===== config.mk =====
export PLATFORM = asap7
export DESIGN_NAME = led_pwm_multi_flat
export DESIGN_NICKNAME = d
export VERILOG_FILES = /design/src/rtl/led_pwm_multi_pkg.sv /design/src/rtl/led_pwm_multi_if.sv /design/src/rtl/led_pwm_multi_breath.sv /design/src/rtl/led_pwm_multi.sv /design/src/flat_wrapper.sv
export SDC_FILE = /design/constraint.sdc
export NUM_CORES = 1
export LEC_CHECK = 0
export BUFFER_PORTS_ARGS = -buffer_cell BUFx4_ASAP7_75t_R
export CORE_ASPECT_RATIO = 0.5
export CORE_MARGIN = 1.2
export CORE_UTILIZATION = 55
export CORNER = TC
export CTS_CLUSTER_SIZE = 12
export DETAILED_ROUTE_END_ITERATION = 16
export PLACE_DENSITY = 0.81
export SYNTH_ARGS = -nofsm -noshare
export SYNTH_HDL_FRONTEND = slang
export SYNTH_SLANG_ARGS = --single-unit

===== constraint.sdc =====
# times in ps, capacitances in fF
create_clock -name saatDarbesi -period 625 [get_ports saatDarbesi]
set_input_delay 62.5 -clock saatDarbesi [delete_from_list [all_inputs] [get_ports saatDarbesi]]
set_output_delay 62.5 -clock saatDarbesi [all_outputs]
set_load 2 [all_outputs]

===== src/rtl/led_pwm_multi_pkg.sv =====
// Shared types for the multi-channel LED PWM controller: run modes, breath direction.
// Latency: none (types and constant helpers only).
// Backpressure: none.
package led_pwm_pkg;

   // Run-time mode as presented on the configuration bus.
   typedef enum logic [1:0] {
      MODE_OFF        = 2'd0,
      MODE_SCAN       = 2'd1,
      MODE_STATIC     = 2'd2,
      MODE_BREATH_ALL = 2'd3
   } mode_t;

   // Direction of the breath triangle.
   typedef enum logic {
      DIR_UP   = 1'b0,
      DIR_DOWN = 1'b1
   } dir_t;

   // Width of a channel index; never below one bit so a single-LED build still has a port.
   function automatic int addr_bits(input int n);
      return (n > 1) ? $clog2(n) : 1;
   endfunction

endpackage


===== src/rtl/led_pwm_multi_if.sv =====
// Configuration bus into the LED PWM controller: requested mode plus duty write strobe.
// Latency: none (wires only).
// Backpressure: none; writes are single-cycle strobes that are always accepted.
interface led_pwm_multi_if #(
   parameter int CHANNELS = 8,
   parameter int PWM_BITS = 7
);
   import led_pwm_pkg::*;

   localparam int AW = addr_bits(CHANNELS);

   logic [1:0]          mode;
   logic                wr_en;
   logic [AW-1:0]       wr_addr;
   logic [PWM_BITS-1:0] wr_data;

   modport master (output mode, output wr_en, output wr_addr, output wr_data);
   modport slave  (input  mode, input  wr_en, input  wr_addr, input  wr_data);

endinterface


===== src/rtl/led_pwm_multi_breath.sv =====
// Breath generator: prescaler, triangle brightness level and scan channel index.
// Latency: lvl/ch_idx are registered and move on the tick edge; tick is combinational from the prescaler.
// Backpressure: none; free-running from reset.
module led_pwm_breath
   import led_pwm_pkg::*;
#(
   parameter  int CHANNELS = 8,
   parameter  int PWM_BITS = 7,
   parameter  int PRESCALE = 2097152,
   localparam int AW       = addr_bits(CHANNELS)
) (
   input  logic                i_clk,
   input  logic                i_rst,
   output logic [PWM_BITS-1:0] o_lvl,
   output logic [AW-1:0]       o_ch_idx,
   output logic                o_tick
);

   localparam int                  PRE_W    = $clog2(PRESCALE);
   localparam logic [PRE_W-1:0]    PRE_LAST = PRE_W'(PRESCALE - 1);
   localparam logic [PWM_BITS-1:0] LVL_MAX  = '1;
   localparam logic [PWM_BITS-1:0] LVL_ONE  = PWM_BITS'(1);
   localparam logic [AW-1:0]       CH_LAST  = AW'(CHANNELS - 1);

   logic [PRE_W-1:0]    r_pre_cnt;
   logic [PWM_BITS-1:0] r_lvl;
   dir_t                r_dir;
   logic [AW-1:0]       r_ch_idx;
   logic                w_tick;
   logic                w_scan_step;

   assign w_tick = (r_pre_cnt == PRE_LAST);

   // The scan moves on exactly when the triangle steps from 1 down to 0.
   assign w_scan_step = w_tick && (r_dir == DIR_DOWN) && (r_lvl == LVL_ONE);

   // Prescaler: counts 0..PRESCALE-1 and wraps, tick marks the last count.
   always_ff @(posedge i_clk) begin
      if (i_rst) begin
         r_pre_cnt <= '0;
      end else if (w_tick) begin
         r_pre_cnt <= '0;
      end else begin
         r_pre_cnt <= r_pre_cnt + 1'b1;
      end
   end

   // Triangle 0..MAX..0; the turning points are not repeated, so each end is held for one step only.
   always_ff @(posedge i_clk) begin
      if (i_rst) begin
         r_lvl <= '0;
         r_dir <= DIR_UP;
      end else if (w_tick) begin
         if (r_dir == DIR_UP) begin
            if (r_lvl == LVL_MAX) begin
               r_dir <= DIR_DOWN;
               r_lvl <= LVL_MAX - 1'b1;
            end else begin
               r_lvl <= r_lvl + 1'b1;
            end
         end else begin
            if (r_lvl == '0) begin
               r_dir <= DIR_UP;
               r_lvl <= LVL_ONE;
            end else begin
               r_lvl <= r_lvl - 1'b1;
            end
         end
      end
   end

   // Scan channel index, advanced once per breath cycle in every mode.
   always_ff @(posedge i_clk) begin
      if (i_rst) begin
         r_ch_idx <= '0;
      end else if (w_scan_step) begin
         r_ch_idx <= (r_ch_idx == CH_LAST) ? '0 : r_ch_idx + 1'b1;
      end
   end

   assign o_lvl    = r_lvl;
   assign o_ch_idx = r_ch_idx;
   assign o_tick   = w_tick;

endmodule


===== src/rtl/led_pwm_multi.sv =====
// Multi-channel LED PWM: off / scanning breath / static duty / all-LED breath.
// Latency: LED is one cycle behind the PWM counter; mode and duty take effect at the next period boundary.
// Backpressure: none; duty writes are always accepted, out-of-range channels are dropped.
module led_pwm_multi
   import led_pwm_pkg::*;
#(
   parameter  int CHANNELS = 8,
   parameter  int PWM_BITS = 7,
   parameter  int PRESCALE = 2097152,
   localparam int AW       = addr_bits(CHANNELS)
) (
   input  logic                saatDarbesi,
   input  logic                reset,
   led_pwm_multi_if.slave      cfg_if,
   output logic [CHANNELS-1:0] LED,
   output logic [AW-1:0]       ch_idx,
   output logic                period_start
);

   localparam logic [PWM_BITS-1:0] CNT_LAST = '1;
   localparam logic [AW:0]         CH_LIMIT = (AW + 1)'(CHANNELS);

   logic [PWM_BITS-1:0] r_pwm_cnt;
   logic                r_period_start;
   mode_t               r_mode_act;
   logic [PWM_BITS-1:0] r_shadow_duty [CHANNELS];
   logic [PWM_BITS-1:0] r_active_duty [CHANNELS];
   logic [CHANNELS-1:0] r_led;

   logic                w_boundary;
   logic                w_wr_ok;
   logic [CHANNELS-1:0] w_cmp;
   logic [PWM_BITS-1:0] w_lvl;
   logic [AW-1:0]       w_ch_idx;
   logic                w_unused_tick;

   assign w_boundary = (r_pwm_cnt == CNT_LAST);
   assign w_wr_ok    = cfg_if.wr_en && ({1'b0, cfg_if.wr_addr} < CH_LIMIT);

   led_pwm_breath #(
      .CHANNELS (CHANNELS),
      .PWM_BITS (PWM_BITS),
      .PRESCALE (PRESCALE)
   ) u_breath (
      .i_clk    (saatDarbesi),
      .i_rst    (reset),
      .o_lvl    (w_lvl),
      .o_ch_idx (w_ch_idx),
      .o_tick   (w_unused_tick)
   );

   // Free-running PWM counter; period_start flags the cycle after the wrap point.
   always_ff @(posedge saatDarbesi) begin
      if (reset) begin
         r_pwm_cnt      <= '0;
         r_period_start <= 1'b0;
      end else begin
         r_pwm_cnt      <= r_pwm_cnt + 1'b1;
         r_period_start <= w_boundary;
      end
   end

   // Requested mode is adopted only at a period boundary so no period is cut short.
   always_ff @(posedge saatDarbesi) begin
      if (reset) begin
         r_mode_act <= MODE_OFF;
      end else if (w_boundary) begin
         r_mode_act <= mode_t'(cfg_if.mode);
      end
   end

   // Shadow duty capture; a later write in the same period simply overwrites an earlier one.
   always_ff @(posedge saatDarbesi) begin
      if (reset) begin
         for (int i = 0; i < CHANNELS; i++) begin
            r_shadow_duty[i] <= '0;
         end
      end else if (w_wr_ok) begin
         r_shadow_duty[cfg_if.wr_addr] <= cfg_if.wr_data;
      end
   end

   // Active duty copy at the boundary; a write landing on that same edge waits a full period.
   always_ff @(posedge saatDarbesi) begin
      if (reset) begin
         for (int i = 0; i < CHANNELS; i++) begin
            r_active_duty[i] <= '0;
         end
      end else if (w_boundary) begin
         for (int i = 0; i < CHANNELS; i++) begin
            r_active_duty[i] <= r_shadow_duty[i];
         end
      end
   end

   for (genvar g = 0; g < CHANNELS; g++) begin : g_chan
      logic [PWM_BITS-1:0] w_duty_eff;

      // Per-channel effective duty; breath level is used directly since its steps are slow.
      always_comb begin
         w_duty_eff = '0;
         case (r_mode_act)
            MODE_SCAN:       if (w_ch_idx == AW'(g)) w_duty_eff = w_lvl;
            MODE_STATIC:     w_duty_eff = r_active_duty[g];
            MODE_BREATH_ALL: w_duty_eff = w_lvl;
            default:         w_duty_eff = '0;
         endcase
      end

      assign w_cmp[g] = (r_pwm_cnt < w_duty_eff);
   end

   // Registered LED pins; duty MAX leaves one dark cycle per period by design.
   always_ff @(posedge saatDarbesi) begin
      if (reset) begin
         r_led <= '0;
      end else begin
         r_led <= w_cmp;
      end
   end

   assign LED          = r_led;
   assign ch_idx       = w_ch_idx;
   assign period_start = r_period_start;

endmodule


===== src/flat_wrapper.sv =====
// flat-port wrapper written by rule: the top's interface ports become plain ports
module led_pwm_multi_flat import led_pwm_pkg::*;
#(
   parameter  int CHANNELS = 8,
   parameter  int PWM_BITS = 7,
   parameter  int PRESCALE = 2097152,
   localparam int AW       = addr_bits(CHANNELS)
)
  (saatDarbesi, reset, LED, ch_idx, period_start, cfg_if_mode, cfg_if_wr_en, cfg_if_wr_addr, cfg_if_wr_data);
  led_pwm_multi_if #(.CHANNELS(CHANNELS), .PWM_BITS(PWM_BITS)) cfg_if_i ();
  input  logic saatDarbesi;
  input  logic reset;
  output logic [CHANNELS-1:0] LED;
  output logic [AW-1:0] ch_idx;
  output logic period_start;
  input wire logic [$bits(cfg_if_i.mode)-1:0] cfg_if_mode;
  input wire logic [$bits(cfg_if_i.wr_en)-1:0] cfg_if_wr_en;
  input wire logic [$bits(cfg_if_i.wr_addr)-1:0] cfg_if_wr_addr;
  input wire logic [$bits(cfg_if_i.wr_data)-1:0] cfg_if_wr_data;
  assign cfg_if_i.mode = cfg_if_mode;
  assign cfg_if_i.wr_en = cfg_if_wr_en;
  assign cfg_if_i.wr_addr = cfg_if_wr_addr;
  assign cfg_if_i.wr_data = cfg_if_wr_data;
  led_pwm_multi #(.CHANNELS(CHANNELS), .PWM_BITS(PWM_BITS), .PRESCALE(PRESCALE)) u_core (.saatDarbesi(saatDarbesi), .reset(reset), .cfg_if(cfg_if_i), .LED(LED), .ch_idx(ch_idx), .period_start(period_start));
endmodule

==> results of run 1 <==
worst max-delay path, cell delays in order, from the launching register on:
cell	delay, ps
DFFHQNx1	96
OR3x1	51
OR2x2	33
OR3x1	39
OR2x2	82
BUFx3	70
NAND2x1	20
OA211x2	29
flip-flops by register name (all words and copies together), names as in the netlist:
register / count
u_core.r_pwm_cnt: 7
u_core.r_shadow_duty: 56
u_core.u_breath.r_dir: 1
u_core.r_mode_act: 2
u_core.u_breath.r_pre_cnt: 21
u_core.LED: 8
u_core.r_active_duty: 56
u_core.u_breath.o_ch_idx: 3
u_core.period_start: 1
u_core.u_breath.o_lvl: 7
worst paths after layout:
path | startpoint | to | slack, ps | cells after the start
setup / recovery | u_core.r_pwm_cnt[2]$_SDFF_PP0_ | u_core.r_active_duty[0][51]$_SDFFCE_PP0P_ | 172 | 7
hold / removal | cfg_if_wr_data[0] | u_core.r_shadow_duty[3][0]$_SDFFCE_PN0P_ | 11 | 2
setup reg to reg | u_core.r_pwm_cnt[2]$_SDFF_PP0_ | u_core.r_active_duty[0][51]$_SDFFCE_PP0P_ | 172 | 7
hold reg to reg | u_core.u_breath.r_pre_cnt[9]$_SDFF_PP0_ | u_core.u_breath.r_pre_cnt[9]$_SDFF_PP0_ | 65 | 2
Yosys cell counts:
cell type	n	share of area, %
XNOR2x2	11	1.4
OAI21x1	39	3.7
MAJx2	8	0.85
NAND2x1	72	5.1
NAND3x1	2	0.26
INVx1	165	5.8
AND5x1	1	0.094
OR2x2	10	0.71
DFFHQNx1	162	38
BUFx4f	1	0.094
OR4x1	12	0.99
OA22x2	17	2.0
AOI21x1	2	0.19
AND4x1	6	0.49
OR5x1	7	0.66
BUFx2	73	4.3
AND3x1	57	4.0
AO32x1	8	0.75
AND2x2	25	1.8
OR3x1	60	4.2
XNOR2x1	1	0.14
NOR2x1	24	1.7
AO21x1	55	3.9
OA21x2	36	3.0
AND3x2	1	0.082
OA211x2	61	5.8
BUFx3	4	0.28
AOI211x1	4	0.57
AO221x1	42	4.9
NOR3x1	2	0.26
BUFx4	1	0.082
BUFx5	1	0.094
XOR2x2	8	1.0
AO22x1	24	2.5
cells by family (layout without fill, tap and decap cells):
kind of cell    count (synthesis)  count (layout)  synth area share [%]
xor+xnor                       20              20                  2.60
flops                         162             162                  38.2
buf+inv                       245             227                  10.7
simple gates                  279             279                  20.4
fa+ha+maj                       8               8                 0.849
compound gates                288             288                  27.3
report_power, final:
part	leakage, uW	total, uW	switching [uW]	internal (uW)
combinational	0.0874	25.1	13.5	11.5
clock	0.00768	282	131	152
sequential	0.0356	317	4.58	313
per-stage QoR:
stage / worst slack (ps) / instances / instance area, sq um / hold WS, ps / total power, uW
detailed placement: 181 / 1029 / 123 / 65.1 / 353
finish: 172 / 1060 / 129 / 10.9 / 625
global placement: 191 / 1029 / 123 / 64.6 / 353
global route: 164 / 1060 / 129 / 8.04 / 637
floorplan: 276 / 1002 / 124 / 62.9 / 348
CTS: 183 / 1060 / 129 / 10.4 / 626
metal layers:
| layer | up-vias | track usage [%] |
|---|---|---|
| M7 | - | 0 |
| M6 | 0 | 0 |
| M5 | 2 | 1.72 |
| M4 | 69 | 2.77 |
| M3 | 639 | 17.4 |
| M2 | 4612 | 24.2 |
| M1 | 3393 | - |
area by class of cell:
type | instances | area (sq um)
clock inverter | 9 | 1.81
tap | 76 | 2.22
multi-input combinational | 595 | 63.2
fill | 1078 | 87.4
sequential | 162 | 47.2
inverter | 165 | 7.23
clock buffer | 22 | 4.32
timing repair buffer | 31 | 3.15
==> reports/results.ini, run 1 <==
[sta]
setup_tns_ps = 0
timing.final.hold_violations = 0
slew_violations = 0
fin_crit_sh_pct = 72.4
finalSetupViolCount = 0
worst_slew_pin_slew_ps = 285
slew_headroom_pct = 10.9
fmax_ghz = 2.21
fin_skew_ps = 6.23
rsz0062_at_grt = false
layout_min_cycle_time_ps = 453

[layout]
final_common_cell = INVx1
final_cell_mix = 164 x INVx1, 162 x DFFHQNx1, 72 x NAND2x1
diodes = 0
final_util_pct = 59.6
syn_to_final_growth_pct = 4.44
drive_above_1_share_pct = 24.4
final_nets = 987

[power_and_ir_drop]
powerDensity_nw_per_um2 = 4830
cellLeakagePower_uw = 0.131
ir_drop_mv = 1.97

[detailed_routing]
drt-m2-wl_um = 1000
vias = 8715
post_drt_wl_per_cell_um = 2.27
avgViaCountPerCell = 8.22
wl_m3_um = 1080
wl_m4_um = 284
ant_nets = 0
routed_wl_um = 2410
drcViolationCount = 0
drtIter0Drc = 341
drtPass1Iterations = 4

[synthesis]
synth-seq-area-share_pct = 38.2
ys_seq_elements = 162
yosysWarningCount = 1
synth_area_sq_um = 124
syn_avg_cell_area_sq_um = 0.123
yosysUniqueCellTypes = 34
syn-num-nets = 1017
synthCells = 1002

[clock_network]
cts-root-buf = BUFx4
cts_made_buffers = 17
cts_tree = built
cts_resized = 0
holdBufCountCts = 0
clkSinkCount = 162
cts_setup_buffers = 0
cts.clk_slew.worst_paths_ps = 18
clockBufferDepth = 2
clk_latency_ps = 87
htreeDepth = 4

[floorplanning]
start_util_pct = 57.1
die_width_um = 23.6
dieArea_sq_um = 307
die_h_um = 13.0
pin_count = 27
rows = 38
core_sq_um = 217

[worst_setup_path]
cp-start-kind = register
critPathCaptureType = register
critPathMaxFanout = 41
crit_arrival_ps = 524
worstSetupPathType = reg -> reg
crit_required_ps = 697

[global_route]
grt_pass1_wl_um = 3790
grt_pass1_vias = 7546
grt-ovfl-total = 0
grt_max_degree = 100
grt_usage_pct = 9.45

[run_status]
outcome = finished clean

[placed_design]
dpl.hpwl_um = 1670
io_buffer_count = 26
place.gp.congestion = 0.589

[min_path]
hold_path_class = in -> reg

[flow_run]
maxCapViolations = 0

Power figures use the tool's default switching activity.
==> run 2, diff against run 1 <==
--- a/config.mk
+++ b/config.mk
@@ -12,7 +12,7 @@
 export CORNER = TC
 export CTS_CLUSTER_SIZE = 12
 export DETAILED_ROUTE_END_ITERATION = 16
-export PLACE_DENSITY = 0.81
+export PLACE_DENSITY = 0.84
 export SYNTH_ARGS = -nofsm -noshare
 export SYNTH_HDL_FRONTEND = slang
 export SYNTH_SLANG_ARGS = --single-unit
==> constraint.sdc (replaced) <==
# times in ps, capacitances in fF
create_clock -name saatDarbesi -period 370 [get_ports saatDarbesi]
set_input_delay 37 -clock saatDarbesi [delete_from_list [all_inputs] [get_ports saatDarbesi]]
set_output_delay 37 -clock saatDarbesi [all_outputs]
set_load 2 [all_outputs]
==> reports/results.ini, run 2 (synthesis results as in run 1) <==
[detailed_routing]
top_layer_used = M6
wl_m4_um = 302  ; +6.3%
drtPass1Iterations = 4  ; unchanged
vias = 8807  ; +1.1%
ant_nets = 0  ; unchanged
drtIter0Drc = 341  ; unchanged
wl_m3_um = 1050  ; -2.0%
post_drt_wl_per_cell_um = 2.18  ; -4.0%
avgViaCountPerCell = 8.09  ; -1.6%
routed_wl_um = 2370  ; -1.4%
drcViolationCount = 0  ; unchanged
drt-m2-wl_um = 966  ; -3.8%

[clock_network]
cts_tree = built
clockBufferDepth = 2  ; unchanged
cts_made_buffers = 17  ; unchanged
cts.clk_slew.worst_paths_ps = 17  ; -2 ps
htreeDepth = 4  ; unchanged
cts_setup_buffers = 0  ; unchanged
cts-root-buf = BUFx4
clkSinkCount = 162  ; unchanged
clk_latency_ps = 87  ; about the same

[power_and_ir_drop]
power.switching_uw = 240  ; +62%
ir_drop_mv = 4.12  ; +110%
powerDensity_nw_per_um2 = 8060  ; +67%
pwr-share-seq_pct = 50.5  ; -0.3 points
netSwitchingFraction_pct = 22.7  ; -1.1 points
p_int_uw = 816  ; +72%
cellLeakagePower_uw = 0.136  ; +3.7%
p_clk_share_pct = 44.8  ; -0.4 points
p_comb_share_pct = 4.7  ; +0.7 points

[floorplanning]
die_width_um = 23.6  ; unchanged
start_util_pct = 57.1  ; unchanged
pin_count = 27  ; unchanged
rows = 38  ; unchanged
dieArea_sq_um = 307  ; unchanged
die_h_um = 13.0  ; unchanged
core_sq_um = 217  ; unchanged

[sta]
timing.final.hold_violations = 0  ; unchanged
layout_min_cycle_time_ps = 355  ; -98.0 ps
fmax_ghz = 2.82  ; +28%
fin_skew_ps = 6.64  ; +0.406 ps
fin_crit_sh_pct = 95.9  ; +23 points
slew_headroom_pct = 50.6  ; +40 points
setup_tns_ps = 0  ; unchanged
worst_slew_pin_slew_ps = 158  ; -127 ps
rsz0062_at_grt = false
slew_violations = 0  ; unchanged
finalSetupViolCount = 0  ; unchanged

[global_route]
grt-ovfl-total = 0  ; unchanged
grt_pass1_vias = 7635  ; +1.2%
grt_usage_pct = 9.42  ; -0.036 points
grt_pass1_wl_um = 3770  ; -0.58%
grt_max_degree = 100  ; unchanged

[worst_setup_path]
cpMaxStageDelayCell = OR5x1
worstSetupPathType = reg -> reg
cp_slowest_stage_delay_ps = 74  ; -22 ps
crit_arrival_ps = 427  ; -98 ps
critPathMaxFanout = 13  ; -68%
crit_required_ps = 442  ; -255 ps
cp-start-kind = register
crit_chain = OR5x1 -> OR5x1 -> OR3x1 -> BUFx3 -> OR3x1 -> OAI21x1 -> OA21x2
critPathCaptureType = register

[layout]
drive_above_1_share_pct = 26.6  ; +2.2 points
final_util_pct = 60.6  ; +0.92 points
syn_to_final_growth_pct = 6.05
final_nets = 1017  ; +3.0%
reg.largest.list = u_core.r_active_duty x56, u_core.r_shadow_duty x56, u_core.u_breath.r_pre_cnt x21
final_common_cell = INVx1
finalNonFillerCells = 1089  ; +2.7%
final_cell_mix = 164 x INVx1, 162 x DFFHQNx1, 72 x NAND2x1
diodes = 0  ; unchanged

[placed_design]
place.gp.congestion = 0.580  ; -1.5%
dpl.hpwl_um = 1660  ; -0.42%
io_buffer_count = 26  ; unchanged
dp.cells = 1050  ; +2.0%

[run_status]
outcome = finished clean

[min_path]
hold_path_class = in -> reg

[flow_run]
maxCapViolations = 0  ; unchanged

[run 2: layout make-up]
class,count,area [sq um]
timing repair buffer,61,5.76
tap,76,2.22
clock buffer,22,4.49
sequential,162,47.2
fill,1040,85.4
inverter,165,7.23
clock inverter,8,1.01
multi-input combinational,595,63.2
[run 2: stage by stage]
stage               power [uW]  setup WS, ps  cell area (sq um)  hold slack, ps
floorplan                  588          20.7                124            45.2
global placement           598          19.6                125            64.8
detailed placement         599          16.5                125            64.9
CTS                       1060          17.8                131           0.925
global route              1080          7.50                131           0.343
finish                    1060          15.2                131            3.64
[run 2: power groups by stage]
| stage | combinational (uW) | sequential (uW) | clock (uW) |
|---|---|---|---|
| after floorplan | 36.6 | 551 | 0 |
| after global placement | 46.5 | 551 | 0 |
| after detailed placement | 47.3 | 551 | 0 |
| after CTS | 49.0 | 534 | 475 |
| after global routing | 51.5 | 533 | 492 |
| final | 49.2 | 534 | 474 |
[run 2: final timing paths]
check	startpoint	end	slack [ps]	cells past startpoint
worst max-delay path	u_core.u_breath.r_pre_cnt[3]$_SDFF_PP0_	u_core.u_breath.o_lvl[5]$_SDFFE_PP0P_	15	7
worst min-delay path	cfg_if_wr_data[0]	u_core.r_shadow_duty[1][0]$_SDFFCE_PN0P_	4	3
worst max register to register	u_core.u_breath.r_pre_cnt[3]$_SDFF_PP0_	u_core.u_breath.o_lvl[5]$_SDFFE_PP0P_	15	7
worst min register to register	u_core.u_breath.r_pre_cnt[20]$_SDFF_PP0_	u_core.u_breath.r_pre_cnt[20]$_SDFF_PP0_	65	2
[run 2: layer usage]
metal,vias up,track usage (%)
M1,3452,-
M2,4662,23.7
M3,627,17.6
M4,62,2.79
M5,4,1.83
M6,0,0
M7,-,0
[run 2: worst max-delay path, delay by kind of cell (launching register included)]
family                 cells  cell delay [ps]
AO/OA/AOI/OAI              2               35
buffers and inverters      1               34
AND/OR/NAND/NOR            4              210
flip-flops                 1               60
[run 2: timing repair]
item / 4_1_cts / 5_1_grt
hold buffers: 9 / 0
endpoints found under the hold margin: 58 / 0
gates resized for setup: 0 / 0
endpoints found under the setup margin: 0 / 0
==> run 3, diff against run 2 <==
--- a/config.mk
+++ b/config.mk
@@ -8,11 +8,11 @@
 export BUFFER_PORTS_ARGS = -buffer_cell BUFx4_ASAP7_75t_R
 export CORE_ASPECT_RATIO = 0.5
 export CORE_MARGIN = 1.2
-export CORE_UTILIZATION = 55
+export CORE_UTILIZATION = 40
 export CORNER = TC
 export CTS_CLUSTER_SIZE = 12
 export DETAILED_ROUTE_END_ITERATION = 16
-export PLACE_DENSITY = 0.84
+export PLACE_DENSITY = 0.67
 export SYNTH_ARGS = -nofsm -noshare
 export SYNTH_HDL_FRONTEND = slang
 export SYNTH_SLANG_ARGS = --single-unit
==> reports/results.ini, run 3 (synthesis results as in run 1) <==
[layout]
fin_area_sq_um = 135  ; +2.6%
drive_above_1_share_pct = 26.8  ; +0.29 points
reg.largest.list = u_core.r_active_duty x56, u_core.r_shadow_duty x56, u_core.u_breath.r_pre_cnt x21
final_cell_mix = 164 x INVx1, 162 x DFFHQNx1, 72 x NAND2x1
n_fill_cell = 1414  ; +36%
final_nets = 1019  ; +0.20%
final_common_cell = INVx1
diodes = 0  ; unchanged
syn_to_final_growth_pct = 8.77

[sta]
worst_slew_pin_slew_ps = 227  ; +69.0 ps
fmax_ghz = 2.82  ; about the same
timing.final.hold_violations = 0  ; unchanged
finalSetupViolCount = 0  ; unchanged
fin_skew_ps = 10.1  ; +3.46 ps
rsz0062_at_grt = false
fin_crit_sh_pct = 95.9  ; about the same
setup_tns_ps = 0  ; unchanged
layout_min_cycle_time_ps = 355  ; +0.0229 ps
slew_headroom_pct = 29.1  ; -22 points
slew_violations = 0  ; unchanged
hold_ws_ps = 8.91  ; +5.27 ps

[flow_run]
maxCapViolations = 0  ; unchanged

[power_and_ir_drop]
powerDensity_nw_per_um2 = 9120  ; +13%
cellLeakagePower_uw = 0.140  ; +3.2%
ir_drop_mv = 3.72  ; -9.8%

[detailed_routing]
post_drt_wl_per_cell_um = 2.24  ; +3.0%
vias = 8825  ; +0.20%
drtPass1Iterations = 4  ; unchanged
ant_nets = 0  ; unchanged
drtIter0Drc = 331  ; -2.9%
avgViaCountPerCell = 7.97  ; -1.4%
drcViolationCount = 0  ; unchanged
routed_wl_um = 2480  ; +4.7%

[worst_setup_path]
critPathCaptureType = register
crit_arrival_ps = 418  ; -8 ps
reg2reg_slack_ps = 15  ; about the same
crit_chain = OR5x1 -> OR5x1 -> OR3x1 -> BUFx3 -> OR3x1 -> OAI21x1 -> OA21x2
cp-start-kind = register
worstSetupPathType = reg -> reg
cpMaxStageDelayCell = OR5x1
crit_required_ps = 434  ; -8 ps
critPathMaxFanout = 13  ; unchanged
cp_slowest_stage_delay_ps = 75  ; about the same

[clock_network]
clkSinkCount = 162  ; unchanged
cts-root-buf = BUFx8
cts_made_buffers = 17  ; unchanged
clk_latency_ps = 84  ; -3 ps
htreeDepth = 4  ; unchanged
cts.clk_slew.worst_paths_ps = 15  ; -2 ps
cts_setup_buffers = 0  ; unchanged
cts_tree = built
clockBufferDepth = 2  ; unchanged

[global_route]
grt_usage_pct = 7.44  ; -2.0 points
grt_pass1_wl_um = 3910  ; +3.6%
grt-ovfl-total = 0  ; unchanged
grt_pass1_vias = 7692  ; +0.75%
grt_max_degree = 64  ; -36%

[floorplanning]
pin_count = 27  ; unchanged
start_util_pct = 41.1  ; -16 points
core_sq_um = 301  ; +39%
rows = 45  ; +18%
dieArea_sq_um = 405  ; +32%
die_width_um = 27.3  ; +16%
die_h_um = 14.8  ; +14%

[run_status]
outcome = finished clean

[placed_design]
place.gp.congestion = 0.553  ; -4.5%
io_buffer_count = 26  ; unchanged
dpl.hpwl_um = 1720  ; +3.3%
dpl_cell_area_sq_um = 126  ; +0.47%

[min_path]
hold_path_class = in -> reg

==> run 3: cell types whose count changed in the layout (fill, tap and decap cells not counted) <==
cell,before,now
BUFx8,0,1
BUFx16f,0,16
BUFx10,19,2
BUFx3,23,26
BUFx4f,0,2
BUFx24,1,2
INVx3,3,1
CKINVDCx5p33,0,2
BUFx6f,3,1
INVx5,2,4
INVx6,2,1
BUFx4,27,26
==> run 3: worst paths after layout <==
path / from / end / cells past startpoint
setup / recovery: u_core.u_breath.r_pre_cnt[4]$_SDFF_PP0_ / u_core.u_breath.o_lvl[5]$_SDFFE_PP0P_ / 7
hold / removal: cfg_if_wr_data[1] / u_core.r_shadow_duty[1][1]$_SDFFCE_PN0P_ / 3
setup reg to reg: u_core.u_breath.r_pre_cnt[4]$_SDFF_PP0_ / u_core.u_breath.o_lvl[5]$_SDFFE_PP0P_ / 7
hold reg to reg: u_core.u_breath.r_pre_cnt[9]$_SDFF_PP0_ / u_core.u_breath.r_pre_cnt[9]$_SDFF_PP0_ / 2
==> run 3: what timing repair did <==
item / 4_1_cts / 5_1_grt
gates resized for setup: 0 / 0
hold buffers: 9 / 0
endpoints found under the hold margin: 58 / 0
==> run 3: per-layer routing <==
metal	part of all wire [%]	routed length [um]	track usage (%)	vias up
M1	-	-	-	3458
M2	42	1040	18.7	4765
M3	45	1130	13.6	555
M4	11	266	2.35	47
M5	1.9	46	1.62	0
M6	0	0	0	0
M7	0	0	0	-
==> run 3: where the power goes <==
group / internal, uW / switching [uW]
sequential: 532 / 4.44
combinational: 22.3 / 26.8
clock: 398 / 243
total: 952 / 275
==> run 3: layout make-up <==
type                       instances  area [sq um]  share of cell area (%)
inverter                         165          7.23                    5.37
clock buffer                      23          6.69                    4.97
tap                               90          2.62                    1.95
sequential                       162          47.2                    35.1
multi-input combinational        595          63.2                    47.0
timing repair buffer              63          5.93                    4.41
clock inverter                     9          1.59                    1.18
==> run 3: stage by stage <==
step | setup WS (ps) | utilization [%] | total power (uW) | std cells
3_5_place_dp | 13.4 | 41.7 | 599 | 1066
2_1_floorplan | 20.7 | - | 588 | 1002
5_1_grt | 4.67 | 44.7 | 1250 | 1107
6_report | 15.2 | 44.7 | 1230 | 1107
3_3_place_gp | 16.0 | 41.7 | 598 | 1066
4_1_cts | 16.6 | 44.7 | 1230 | 1107
==> run 3: worst max-delay path: cells and delay by family, from the launching register on <==
kind	cells	cell delay, ps
AND/OR/NAND/NOR	4	212
flip-flops	1	55
AO/OA/AOI/OAI	2	35
buffers and inverters	1	34
